--- src/rtl/btn_event_pkg.sv ---
// Shared types, 50 MHz timing defaults and sizing helper for the button event generator.
package btn_event_pkg;

  typedef enum logic [1:0] {
    WAIT_REL = 2'd0,
    IDLE     = 2'd1,
    PRESSED  = 2'd2,
    LONG     = 2'd3
  } btn_state_e;

  localparam int unsigned CLK_HZ             = 50_000_000;
  localparam int unsigned DEF_LONG_CYCLES    = CLK_HZ / 2;
  localparam int unsigned DEF_REPEAT_CYCLES  = CLK_HZ / 10;
  localparam int unsigned DEF_DCLICK_CYCLES  = CLK_HZ / 4;

  // Bits needed to count up to max(a, b) - 1; never narrower than one bit.
  function automatic int unsigned cnt_width(input int unsigned a, input int unsigned b);
    int unsigned m;
    m = (a > b) ? a : b;
    return (m < 2) ? 32'd1 : 32'($clog2(m));
  endfunction

endpackage

--- src/rtl/btn_event_gen_if.sv ---
// Button level in, event pulses out; master is the debouncer/counter side, slave the generator.
interface btn_event_gen_if;
  logic btn_clean;
  logic press_pulse;
  logic release_pulse;
  logic long_pulse;
  logic repeat_pulse;
  logic held;
  logic double_pulse;

  modport master (
    output btn_clean,
    input  press_pulse, release_pulse, long_pulse, repeat_pulse, held, double_pulse
  );

  modport slave (
    input  btn_clean,
    output press_pulse, release_pulse, long_pulse, repeat_pulse, held, double_pulse
  );
endinterface

--- src/rtl/btn_tick_timer.sv ---
// Clearable up-counter with a terminal-count compare against a run-time value.
module btn_tick_timer #(
  parameter int unsigned W = 8
) (
  input  logic         clk,
  input  logic         rst,
  input  logic         clr,
  input  logic         en,
  input  logic [W-1:0] tc_val,
  output logic         tc_c
);

  logic [W-1:0] cnt;

  always_ff @(posedge clk) begin
    if (rst || clr) cnt <= '0;
    else if (en)    cnt <= cnt + W'(1);
  end

  assign tc_c = (cnt == tc_val);

endmodule

--- src/rtl/btn_event_gen.sv ---
// Turns a debounced button level into press/release/long/repeat pulses.
// Define DOUBLE_CLICK_EN to add the double-click detector on double_pulse.
module btn_event_gen
  import btn_event_pkg::*;
#(
  parameter int unsigned LONG_CYCLES   = DEF_LONG_CYCLES,
  parameter int unsigned REPEAT_CYCLES = DEF_REPEAT_CYCLES,
  parameter int unsigned DCLICK_CYCLES = DEF_DCLICK_CYCLES
) (
  input logic            clk,
  input logic            rst,
  btn_event_gen_if.slave bus
);

  localparam int unsigned CW = cnt_width(LONG_CYCLES, REPEAT_CYCLES);

  localparam logic [1:0] S_WAIT_REL = WAIT_REL;
  localparam logic [1:0] S_IDLE     = IDLE;
  localparam logic [1:0] S_PRESSED  = PRESSED;
  localparam logic [1:0] S_LONG     = LONG;

  logic [1:0]    state, state_nxt;
  logic          press_d, release_d, long_d, repeat_d;
  logic          cnt_clr_c, cnt_en_c, cnt_tc_c;
  logic [CW-1:0] cnt_tc_val_c;

  btn_tick_timer #(.W(CW)) u_cnt (
    .clk    (clk),
    .rst    (rst),
    .clr    (cnt_clr_c),
    .en     (cnt_en_c),
    .tc_val (cnt_tc_val_c),
    .tc_c   (cnt_tc_c)
  );

  // Next state and pulse decode; release wins over a coincident terminal count.
  always_comb begin
    state_nxt    = state;
    press_d      = 1'b0;
    release_d    = 1'b0;
    long_d       = 1'b0;
    repeat_d     = 1'b0;
    cnt_clr_c    = 1'b0;
    cnt_en_c     = 1'b0;
    cnt_tc_val_c = CW'(LONG_CYCLES - 1);
    case (state)
      S_WAIT_REL: begin
        if (!bus.btn_clean) state_nxt = S_IDLE;
      end
      S_IDLE: begin
        if (bus.btn_clean) begin
          state_nxt = S_PRESSED;
          press_d   = 1'b1;
          cnt_clr_c = 1'b1;
        end
      end
      S_PRESSED: begin
        if (!bus.btn_clean) begin
          state_nxt = S_IDLE;
          release_d = 1'b1;
          cnt_clr_c = 1'b1;
        end else if (cnt_tc_c) begin
          state_nxt = S_LONG;
          long_d    = 1'b1;
          cnt_clr_c = 1'b1;
        end else begin
          cnt_en_c  = 1'b1;
        end
      end
      S_LONG: begin
        cnt_tc_val_c = CW'(REPEAT_CYCLES - 1);
        if (!bus.btn_clean) begin
          state_nxt = S_IDLE;
          release_d = 1'b1;
          cnt_clr_c = 1'b1;
        end else if (cnt_tc_c) begin
          repeat_d  = 1'b1;
          cnt_clr_c = 1'b1;
        end else begin
          cnt_en_c  = 1'b1;
        end
      end
      default: state_nxt = S_WAIT_REL;
    endcase
  end

  always_ff @(posedge clk) begin
    if (rst) begin
      state             <= S_WAIT_REL;
      bus.press_pulse   <= 1'b0;
      bus.release_pulse <= 1'b0;
      bus.long_pulse    <= 1'b0;
      bus.repeat_pulse  <= 1'b0;
      bus.held          <= 1'b0;
    end else begin
      state             <= state_nxt;
      bus.press_pulse   <= press_d;
      bus.release_pulse <= release_d;
      bus.long_pulse    <= long_d;
      bus.repeat_pulse  <= repeat_d;
      bus.held          <= (state_nxt == S_PRESSED) || (state_nxt == S_LONG);
    end
  end

`ifdef DOUBLE_CLICK_EN
  localparam int unsigned WW = cnt_width(DCLICK_CYCLES + 1, 2);

  logic win_armed, no_rearm;
  logic win_load_c, win_en_c, win_tc_c, win_open_c, dbl_c;

  // Window counts IDLE cycles since a short release; open until DCLICK_CYCLES elapse.
  btn_tick_timer #(.W(WW)) u_win (
    .clk    (clk),
    .rst    (rst),
    .clr    (win_load_c),
    .en     (win_en_c),
    .tc_val (WW'(DCLICK_CYCLES)),
    .tc_c   (win_tc_c)
  );

  assign win_load_c = release_d && (state == S_PRESSED) && !no_rearm;
  assign win_open_c = win_armed && !win_tc_c;
  assign win_en_c   = (state == S_IDLE) && win_open_c;
  assign dbl_c      = press_d && win_open_c;

  always_ff @(posedge clk) begin
    if (rst) begin
      win_armed        <= 1'b0;
      no_rearm         <= 1'b0;
      bus.double_pulse <= 1'b0;
    end else begin
      bus.double_pulse <= dbl_c;
      if (dbl_c) begin
        win_armed <= 1'b0;
        no_rearm  <= 1'b1;
      end else if (release_d) begin
        win_armed <= win_load_c;
        no_rearm  <= 1'b0;
      end
    end
  end
`else
  logic unused_dclick;
  assign unused_dclick    = ^DCLICK_CYCLES;
  assign bus.double_pulse = 1'b0;
`endif

endmodule

--- src/flat_wrapper.sv ---
// flat-port wrapper written by rule: the top's interface ports become plain ports
module btn_event_gen_flat import btn_event_pkg::*;
#(
  parameter int unsigned LONG_CYCLES   = DEF_LONG_CYCLES,
  parameter int unsigned REPEAT_CYCLES = DEF_REPEAT_CYCLES,
  parameter int unsigned DCLICK_CYCLES = DEF_DCLICK_CYCLES
)
  (clk, rst, bus_btn_clean, bus_press_pulse, bus_release_pulse, bus_long_pulse, bus_repeat_pulse, bus_held, bus_double_pulse);
  btn_event_gen_if bus_i ();
  input logic clk;
  input logic rst;
  input wire logic [$bits(bus_i.btn_clean)-1:0] bus_btn_clean;
  output wire logic [$bits(bus_i.press_pulse)-1:0] bus_press_pulse;
  output wire logic [$bits(bus_i.release_pulse)-1:0] bus_release_pulse;
  output wire logic [$bits(bus_i.long_pulse)-1:0] bus_long_pulse;
  output wire logic [$bits(bus_i.repeat_pulse)-1:0] bus_repeat_pulse;
  output wire logic [$bits(bus_i.held)-1:0] bus_held;
  output wire logic [$bits(bus_i.double_pulse)-1:0] bus_double_pulse;
  assign bus_i.btn_clean = bus_btn_clean;
  assign bus_press_pulse = bus_i.press_pulse;
  assign bus_release_pulse = bus_i.release_pulse;
  assign bus_long_pulse = bus_i.long_pulse;
  assign bus_repeat_pulse = bus_i.repeat_pulse;
  assign bus_held = bus_i.held;
  assign bus_double_pulse = bus_i.double_pulse;
  btn_event_gen #(.LONG_CYCLES(LONG_CYCLES), .REPEAT_CYCLES(REPEAT_CYCLES), .DCLICK_CYCLES(DCLICK_CYCLES)) u_core (.clk(clk), .rst(rst), .bus(bus_i));
endmodule
--- config.mk ---
export PLATFORM = asap7
export DESIGN_NAME = btn_event_gen_flat
export DESIGN_NICKNAME = d
export VERILOG_FILES = /design/src/rtl/btn_event_pkg.sv /design/src/rtl/btn_event_gen_if.sv /design/src/rtl/btn_tick_timer.sv /design/src/rtl/btn_event_gen.sv /design/src/flat_wrapper.sv
export SDC_FILE = /design/constraint.sdc
export NUM_CORES = 1
export LEC_CHECK = 0
export BUFFER_PORTS_ARGS = -buffer_cell BUFx2_ASAP7_75t_R
export CORE_MARGIN = 2
export CORE_UTILIZATION = 41
export CORNER = TC
export DETAILED_ROUTE_END_ITERATION = 12
export PLACE_DENSITY = 0.58
export SYNTH_ARGS = -nofsm -noshare
export SYNTH_HDL_FRONTEND = slang
export SYNTH_SLANG_ARGS = --single-unit
--- constraint.sdc ---
# times in ps, capacitances in fF
create_clock -name clk -period 840 [get_ports clk]
set_input_delay 126 -clock clk [delete_from_list [all_inputs] [get_ports clk]]
set_output_delay 126 -clock clk [all_outputs]
set_load 3 [all_outputs]
==> results of run 1 <==
worst max path at each step:
stage / from / end / slack (ps) / cells after the start
after floorplan: u_core.u_cnt.cnt[0] / u_core.u_cnt.cnt[24] / 518 / 6
after global placement: bus_btn_clean / u_core.u_cnt.cnt[13] / 437 / 5
after detailed placement: bus_btn_clean / u_core.u_cnt.cnt[12] / 434 / 5
after CTS: u_core.u_cnt.cnt[0] / u_core.u_cnt.cnt[8] / 445 / 6
after global routing: u_core.u_cnt.cnt[0] / u_core.u_cnt.cnt[8] / 426 / 6
final: u_core.u_cnt.cnt[0] / u_core.u_cnt.cnt[8] / 443 / 6
worst max-delay path, delay by kind of cell, from the launching register on:
family          cells  cell delay, ps
flops               1              72
simple gates        3             129
compound gates      3             185
through the flow:
step	hold slack [ps]	power (mW)
6_report	62.14	0.07445
5_1_grt	61.72	0.07659
4_1_cts	60.42	0.07480
3_5_place_dp	60.03	0.04858
3_3_place_gp	59.76	0.04856
2_1_floorplan	57.52	0.04827
power by group through the flow:
| stage | Clock, mW | Combinational [mW] | Sequential (mW) |
|---|---|---|---|
| floorplan | 0 | 0.00253 | 0.0457 |
| global placement | 0 | 0.00279 | 0.0458 |
| detailed placement | 0 | 0.00280 | 0.0458 |
| CTS | 0.0281 | 0.00281 | 0.0438 |
| global route | 0.0298 | 0.00298 | 0.0438 |
| finish | 0.0278 | 0.00279 | 0.0438 |
kinds of logic after synthesis:
logic type / count (synthesis)
buffers and inverters: 22
DFF: 31
other: 1
AOI/OAI and AO/OA: 32
and+or+nand+nor: 75
xor gates and xnor gates: 8
cell usage after synthesis:
cell      number
AO21x1         6
AND2x4         1
AND4x1         9
AOI221x1       1
OR2x2         12
AND3x1         8
XNOR2x1        2
OR4x2          1
AND5x1         3
XOR2x2         3
AOI21x1        3
OR5x1          2
OR3x1         13
INVx1         16
AND2x2         8
NOR2x1         5
BUFx2          6
OAI21x1       11
AO21x2         1
OR4x1          7
NAND2x1        5
DFFHQNx1      31
NOR3x1         1
XNOR2x2        3
TIELOx1        1
OA211x2       10
metal layers:
metal	vias to the layer above	track usage, %
M3	60	7.506
M6	0	0
M5	0	1.010
M4	9	1.585
M1	609	-
M2	810	7.891
M7	-	0
state kept, by name, summed over array words and instances (netlist names):
register,cells
u_core.u_cnt.cnt,25
u_core.bus.held,1
u_core.bus.long_pulse,1
u_core.bus.press_pulse,1
u_core.bus.release_pulse,1
u_core.bus.repeat_pulse,1
u_core.state,1
cell usage in the layout (no fill, tap or decap):
master     n
XNOR2x2    3
OR4x1      7
XNOR2x1    2
AND3x1     8
NOR2x1     5
NAND2x1    5
OA211x2   10
AND4x1     9
OAI21x1   11
XOR2x2     3
AND5x1     3
AOI21x1    3
AND2x4     1
AOI221x1   1
AND2x2     8
BUFx2     14
OR2x2     12
BUFx10     1
DFFHQNx1  31
INVx1     16
OR4x2      1
OR5x1      2
OR3x1     13
TIELOx1    1
NOR3x1     1
AO21x2     1
AO21x1     6
area by class of cell:
cell class                      count  area share (%)
Multi-Input combinational cell    115           49.02
Sequential cell                    31           36.80
Tap cell                           52           6.172
Clock buffer                        8           2.908
Inverter                           16           2.849
Timing Repair Buffer                7           2.077
Tie cell                            1          0.1780
==> flow_summary_export.csv, run 1 <==
group,metric,value,unit
global_route,grt_max_degree,24,
place,place_inst,222,
logic_synthesis,synthesis.nets,172,
die,die_area,129.2,um2
global_route,grt_usage,3.715,%
power,internal_power,0.05764,mW
clocking,cts_tree,"done",
finish,layout.cells.non_filler,230,
clocking,numCtsBuffers,5,
worst_setup_path,timing.rr.start,"u_core.u_cnt.cnt[0]",
route,wl_m2,152,um
worst_setup_path,crit_type,"reg2reg",
global_route,grt_pass1_vias,1410,
worst_hold_path,hold_path_depth,1,
timing,grt_setup_unrepaired,"no",
finish,drive_gt1_share,30.34,%
finish,multi_input_area,12.04,um2
route,drt_wl_total,365,um
logic_synthesis,ys_warn_count,1,
worst_setup_path,crit_path_start_kind,"flip-flop",
worst_setup_path,reg2reg_depth,6,
logic_synthesis,netlist_area,22.26,um2
worst_setup_path,worstReg2RegEnd,"u_core.u_cnt.cnt[8]",
logic_synthesis,synth_xor_area_share,5.894,%
finish,area_growth,10.35,%
run_status,status,"completed",
power,ir_worst_vdd,636.7,uV
logic_synthesis,yosys.area.top_type_share,40.60,%
clocking,hold_buffers,0,
worst_setup_path,crit_chain,"OR4x2 > NOR2x1 > AND4x1 > AO21x2 > AOI21x1 > OA211x2",
route,vias_per_cell,6.470,
finish,final_core_util,48.01,%
worst_setup_path,crit_fanout,23,
logic_synthesis,synth_cells,169,
route,drc,0,
timing,finalHoldViolCount,0,
power,comb_power_share,3.8,%
timing,fin_crit_sh,47.26,%
worst_hold_path,min_from,"u_core.u_cnt.cnt[11]",
timing,worstMarginPinSlew,142.9,ps
place,dp_hpwl,279,um
route,wl_m3,179,um
clocking,clock-sinks,31,
logic_synthesis,yosysSeqAreaShare,40.60,%
timing,setup_slack,443.0,ps
timing,fin_tns_setup,0,ps
power,p_sw_share,22.54,%
clocking,cts_setup_buffers,0,
clocking,cts-root-buf,"BUFx2",
worst_hold_path,min_to,"u_core.u_cnt.cnt[11]",
route,drtIter0Drc,45,
finish,nets,180,
finish,seqCellArea,9.040,um2
worst_hold_path,hp-class,"reg2reg",
route,maxUsedRoutingLayer,"M5",
timing,fin_skew,5.365,ps
logic_synthesis,avgSynthCellArea,0.1317,um2
power,p_clk_share,37.3,%
place,place_area,23.85,um2
route,antenna_left,0,
clocking,htreeDepth,2,
logic_synthesis,ys_ff_latch,31,
worst_setup_path,crit_path_end_kind,"flip-flop",
worst_setup_path,slowest_stage,"DFFHQNx1",
power,seqPwrFrac,58.9,%
route,detail_route.wl_per_cell,1.587,um
logic_synthesis,netlist_top_cells_area,"DFFHQNx1 (41%), OAI21x1 (5.8%), OA211x2 (5.2%)",
worst_setup_path,max_stage_delay,72,ps
clocking,cts.repair.resized,0,
timing,finalSetupViolations,0,
timing,max_freq,2.519,GHz
place,dp_slack,434.3,ps
route,vias,1488,
worst_setup_path,worstPathRequired,885,ps
logic_synthesis,synth-simple-area-share,31.89,%
logic_synthesis,yosysTopAreaCell,"DFFHQNx1",
timing,relSlewSlack,55.33,%
clocking,path_clk_slew,31,ps
timing,final-max-slew-violation-count,0,
logic_synthesis,synthAdderAreaFrac,0,%
power,power.switching,0.01678,mW
die,die_x,11.37,um
worst_setup_path,ff2ff_setup_slack,443,ps
place,portBuffers,7,
finish,fin_area,24.57,um2
power,p_leak,22.25,nW
finish,antenna_cells,0,
worst_setup_path,cp.arrival,442,ps
timing,post-route-min-period,397.0,ps
logic_synthesis,synth_cell_type_count,26,
die,io_pins,9,
clocking,cts_max_path_buffers,2,
route,wl_m4,23,um
finish,nFillCells,287,
power,power_density,3030,nW/um2
logic_synthesis,synth_comb_area_leader,"simple AND/OR/NAND/NOR gates",
global_route,gr-total-overflow,0,
die,initial_core_util,43.50,%
place,gp_congestion,0.5447,
die,core,51.18,um2
route,dr.pass1.iters,4,
run,max_cap_violations,0,
global_route,grt_pass1_wl,622,um
clocking,clk_latency,51,ps
die,num_rows,26,
die,die_y,11.37,um
logic_synthesis,synth_compound_area_share,16.31,%
Power figures use the tool's default switching activity.
==> run 2, diff against run 1 <==
--- a/config.mk
+++ b/config.mk
@@ -10,7 +10,7 @@
 export CORE_UTILIZATION = 41
 export CORNER = TC
 export DETAILED_ROUTE_END_ITERATION = 12
-export PLACE_DENSITY = 0.58
+export PLACE_DENSITY = 0.6
 export SYNTH_ARGS = -nofsm -noshare
 export SYNTH_HDL_FRONTEND = slang
 export SYNTH_SLANG_ARGS = --single-unit
==> constraint.sdc (replaced) <==
# times in ps, capacitances in fF
create_clock -name clk -period 340 [get_ports clk]
set_input_delay 51 -clock clk [delete_from_list [all_inputs] [get_ports clk]]
set_output_delay 51 -clock clk [all_outputs]
set_load 3 [all_outputs]
==> run 2 against run 1 <==
- cell count is 4.3% higher
- largest cell class unchanged
- global-route usage is 0.14 points higher
- count of clock-buffer cells in the layout stayed put
- via count is 3.0% higher
- critical path type unchanged
- critical endpoint is now u_core.u_cnt.cnt[24]
- sequential power is 150% higher
- highest routed layer unchanged
==> flow_summary_export.csv, run 2 (same netlist as run 1, synthesis figures left out) <==
group,metric,value,unit
run_status,status,"completed",
route,vias_per_cell,6.383,
worst_setup_path,crit_buf_inv,0,
die,die_x,11.37,um
die,io_pins,9,
worst_hold_path,hold_path_depth,2,
global_route,grt_max_degree,14,
die,core,51.18,um2
timing,grt_setup_unrepaired,"no",
place,place_inst,232,
worst_setup_path,max_stage_delay,65,ps
power,ir_worst_vdd,1167,uV
power,p_clk_share,37.3,%
worst_setup_path,path_common_cell,"OR4x1",
clocking,cts_max_path_buffers,2,
worst_setup_path,worstPathRequired,379,ps
worst_setup_path,crit_path_start_kind,"flip-flop",
die,die_area,129.2,um2
finish,final_cell_mix,"DFFHQNx1 (31), INVx1 (16), BUFx2 (14)",
clocking,cts_tree,"done",
place,gp_congestion,0.5520,
power,seqPwrFrac,58.3,%
route,dr.pass1.iters,2,
worst_setup_path,crit_chain,"OR4x2 > OR4x1 > OR4x1 > OR5x1 > XNOR2x1 > AND2x4",
power,internal_power,0.1432,mW
global_route,grt_pass1_wl,630,um
power,power.switching,0.04228,mW
finish,drive_gt1_share,34.04,%
clocking,cts_setup_buffers,0,
timing,fin_tns_setup,0,ps
worst_setup_path,crit_family,"simple AND/OR/NAND/NOR gates",
power,p_leak,24.10,nW
finish,nets,190,
clocking,htreeDepth,2,
timing,relSlewSlack,66.87,%
worst_setup_path,reg2reg_depth,6,
worst_setup_path,crit_path_end_kind,"flip-flop",
finish,antenna_cells,0,
timing,fin_crit_sh,95.87,%
timing,post-route-min-period,325.9,ps
worst_setup_path,crit_fanout,6,
clocking,numCtsBuffers,5,
timing,final-max-slew-violation-count,0,
power,comb_power_share,4.4,%
timing,finalHoldViolCount,0,
worst_setup_path,path_depth,6,
clocking,clock-sinks,31,
place,dp_hpwl,282.9,um
worst_hold_path,hp-class,"in2reg",
clocking,clk_latency,52,ps
global_route,gr-total-overflow,0,
route,detail_route.wl_per_cell,1.554,um
finish,area_growth,14.27,%
die,num_rows,26,
route,drc,0,
worst_setup_path,cp.arrival,365,ps
timing,max_freq,3.068,GHz
clocking,cts-root-buf,"BUFx2",
die,die_y,11.37,um
finish,layout.cells.non_filler,240,
global_route,grt_usage,3.858,%
power,p_sw_share,22.79,%
clocking,cts.repair.resized,0,
timing,worstMarginPinSlew,106.0,ps
finish,mostFrequentLayoutCell,"DFFHQNx1",
place,portBuffers,7,
clocking,path_clk_slew,30,ps
finish,largest_register_ff_count,25,
run,max_cap_violations,0,
power,power_density,7292,nW/um2
route,drtIter0Drc,23,
worst_setup_path,crit_type,"reg2reg",
timing,fin_skew,5.605,ps
clocking,hold_buffers,0,
timing,finalSetupViolations,0,
route,drt_wl_total,373,um
die,initial_core_util,43.50,%
global_route,grt_pass1_vias,1431,
finish,largest-register,"u_core.u_cnt.cnt",
worst_setup_path,slowest_stage,"DFFHQNx1",
route,vias,1532,
route,antenna_left,0,
==> run 2: layer usage <==
layer / up-vias / wire, um / GRT usage, %
M1: 630 / - / -
M2: 826 / 157 / 8.481
M3: 67 / 173 / 6.998
M4: 9 / 27 / 1.680
M5: 0 / 14 / 1.760
M6: 0 / 0 / 0
M7: - / 0 / 0
==> run 2: worst paths after layout <==
| kind | startpoint | to | slack, ps |
|---|---|---|---|
| min reg2reg | u_core.u_cnt.cnt[11] | u_core.u_cnt.cnt[11] | 60 |
| max | u_core.u_cnt.cnt[2] | u_core.u_cnt.cnt[24] | 14 |
| min | rst | u_core.state[0] | 12 |
| max reg2reg | u_core.u_cnt.cnt[2] | u_core.u_cnt.cnt[24] | 14 |
==> run 2: cell type report <==
cell class	instances	area, um2
repair buffers	17	1.385
fillers	283	25.73
well taps	52	1.516
tie cells	1	0.04374
clock buffers	8	0.7144
flip-flops and latches	31	9.040
multi-input cells	115	12.04
inverters	16	0.6998
==> run 2: power groups by stage <==
stage / combinational, mW / clock [mW] / sequential, mW
6_report: 0.00813 / 0.0692 / 0.108
5_1_grt: 0.00864 / 0.0744 / 0.108
4_1_cts: 0.00818 / 0.0699 / 0.108
3_5_place_dp: 0.00816 / 0 / 0.113
3_3_place_gp: 0.00807 / 0 / 0.113
2_1_floorplan: 0.00624 / 0 / 0.113
==> run 2: through the flow <==
stage	power (mW)	instance area (um2)	utilization (%)	hold WS (ps)	setup WS [ps]
after floorplan	0.1192	22.26	-	45.71	17.84
after global placement	0.1210	24.73	48.32	60.32	24.70
after detailed placement	0.1211	24.73	48.32	60.13	19.96
after CTS	0.1863	25.44	49.72	10.46	13.38
after global routing	0.1912	25.44	49.72	7.924	5.277
final	0.1855	25.44	49.72	12.47	14.06
==> run 3, diff against run 2 <==
--- a/config.mk
+++ b/config.mk
@@ -6,11 +6,13 @@
 export NUM_CORES = 1
 export LEC_CHECK = 0
 export BUFFER_PORTS_ARGS = -buffer_cell BUFx2_ASAP7_75t_R
+export CAP_MARGIN = 20
 export CORE_MARGIN = 2
 export CORE_UTILIZATION = 41
 export CORNER = TC
 export DETAILED_ROUTE_END_ITERATION = 12
-export PLACE_DENSITY = 0.6
+export MAX_ROUTING_LAYER = M5
+export PLACE_DENSITY = 0.58
 export SYNTH_ARGS = -nofsm -noshare
 export SYNTH_HDL_FRONTEND = slang
 export SYNTH_SLANG_ARGS = --single-unit
==> constraint.sdc (replaced) <==
# times in ps, capacitances in fF
create_clock -name clk -period 330 [get_ports clk]
set_input_delay 49.5 -clock clk [delete_from_list [all_inputs] [get_ports clk]]
set_output_delay 49.5 -clock clk [all_outputs]
set_load 3 [all_outputs]
==> run 3 against run 2 <==
- non-clock buffer count grew 5
- worst hold slack lost 2.9 ps
- sequential cell count is the same
- highest routed layer unchanged
- power is 4.7% higher
- die area is the same
- clock power grew 7.2%
==> flow_summary_export.csv, run 3 (same netlist as run 1, synthesis figures left out) <==
group,metric,value,unit
run_status,status,"completed",
timing,final-max-slew-violation-count,0,
finish,final_cell_mix,"DFFHQNx1 (31), INVx1 (16), BUFx3 (15)",
clocking,cts-root-buf,"BUFx2",
finish,largest-register,"u_core.u_cnt.cnt",
worst_setup_path,crit_chain,"OR4x2 > OR4x1 > OR4x1 > OR5x1 > XNOR2x1 > AND2x4",
place,dp_hpwl,298.8,um
global_route,gr-total-overflow,0,
finish,area_growth,16.44,%
worst_setup_path,crit_fanout,5,
timing,relSlewSlack,76.79,%
timing,post-route-min-period,323.8,ps
finish,nets,195,
power,p_total,0.1942,mW
route,antenna_left,0,
place,portBuffers,7,
die,io_pins,9,
run,max_cap_violations,0,
clocking,cts.repair.resized,0,
die,die_area,129.2,um2
clocking,numCtsBuffers,5,
timing,max_freq,3.089,GHz
clocking,cts_max_path_buffers,2,
global_route,grt_pass1_wl,656,um
place,place_inst,234,
die,die_x,11.37,um
timing,finalSetupViolations,0,
worst_setup_path,max_stage_delay,66,ps
finish,mostFrequentLayoutCell,"DFFHQNx1",
route,wl_m3,191,um
global_route,grt_pass1_vias,1508,
route,wl_m4,25,um
place,gp_congestion,0.5758,
route,vias_per_cell,6.449,
clocking,htreeDepth,2,
die,num_rows,26,
finish,layout.cells.non_filler,245,
finish,nFillCells,275,
worst_setup_path,crit_path_end_kind,"flip-flop",
worst_setup_path,slowest_stage,"DFFHQNx1",
finish,multi_input_area,12.04,um2
clocking,clock-sinks,31,
global_route,grt_usage,5.134,%
power,ir_worst_vdd,1575,uV
timing,fin_crit_sh,98.11,%
route,vias,1580,
worst_setup_path,ff2ff_setup_slack,6,ps
die,initial_core_util,43.50,%
worst_setup_path,crit_path_start_kind,"flip-flop",
worst_setup_path,cp.arrival,364,ps
clocking,cts_setup_buffers,0,
clocking,cts_tree,"done",
worst_setup_path,crit_type,"reg2reg",
route,maxUsedRoutingLayer,"M5",
route,drc,0,
power,p_leak,25.20,nW
route,drtIter0Drc,47,
finish,drive_gt1_share,35.75,%
route,drt_wl_total,390,um
worst_hold_path,hp-class,"in2reg",
timing,worstMarginPinSlew,74.26,ps
power,power_density,7492,nW/um2
worst_setup_path,worstPathRequired,370,ps
route,detail_route.wl_per_cell,1.592,um
clocking,clk_latency,52,ps
finish,largest_register_ff_count,25,
timing,finalHoldViolCount,0,
worst_setup_path,path_common_cell,"OR4x1",
route,wl_m2,163,um
route,dr.pass1.iters,2,
clocking,hold_buffers,0,
finish,antenna_cells,0,
finish,seqCellArea,9.040,um2
clocking,path_clk_slew,33,ps
die,die_y,11.37,um
global_route,grt_max_degree,13,
die,core,51.18,um2
timing,fin_skew,5.777,ps
## run 3: cell types whose count changed in the layout (fill, tap and decap cells not counted), sizes merged
cell  delta
BUF      +4
INV      +1
## run 3: path summary, 6_finish.rpt
check | cells after the start | startpoint | end
max reg2reg | 6 | u_core.u_cnt.cnt[1] | u_core.u_cnt.cnt[24]
max | 6 | u_core.u_cnt.cnt[1] | u_core.u_cnt.cnt[24]
min | 2 | rst | u_core.state[0]
min reg2reg | 1 | u_core.u_cnt.cnt[11] | u_core.u_cnt.cnt[11]
## run 3: worst max-delay path, delay by kind of cell, from the launching register on
family	cells	cell delay, ps
simple gates	5	230
flops	1	66
xor+xnor	1	16
## run 3: per-stage QoR
| stage | hold WS, ps | setup TNS (ps) | instance area (um2) | utilization (%) | setup slack [ps] |
|---|---|---|---|---|---|
| 6_report | 9.583 | 0 | 25.92 | 50.66 | 6.223 |
| 5_1_grt | 6.603 | -0.7100 | 25.92 | 50.66 | -0.7100 |
| 4_1_cts | 8.507 | 0 | 25.66 | 50.14 | 1.899 |
| 3_5_place_dp | 61.98 | 0 | 24.90 | 48.66 | 5.277 |
| 3_3_place_gp | 60.36 | 0 | 24.90 | 48.66 | 10.82 |
| 2_1_floorplan | 44.21 | 0 | 22.26 | - | 7.839 |
## run 3: report_power, final
part	internal [mW]	switching (mW)
combinational	0.00286	0.00570
sequential	0.111	0.000539
clock	0.0348	0.0394
## run 3: area by class of cell
class                      count  share of cell area (%)
clock inverter                 1                  0.2812
tie                            1                  0.1687
clock buffer                   7                   2.643
inverter                      16                   2.700
tap                           52                   5.849
multi-input combinational    115                   46.46
timing repair buffer          22                   7.030
sequential                    31                   34.87
## run 3: metal layers
metal | up-vias | track usage (%)
M6 | 0 | -
M2 | 867 | 8.380
M4 | 12 | 1.522
M1 | 640 | -
M3 | 61 | 8.087
M7 | - | -
M5 | 0 | 1.108
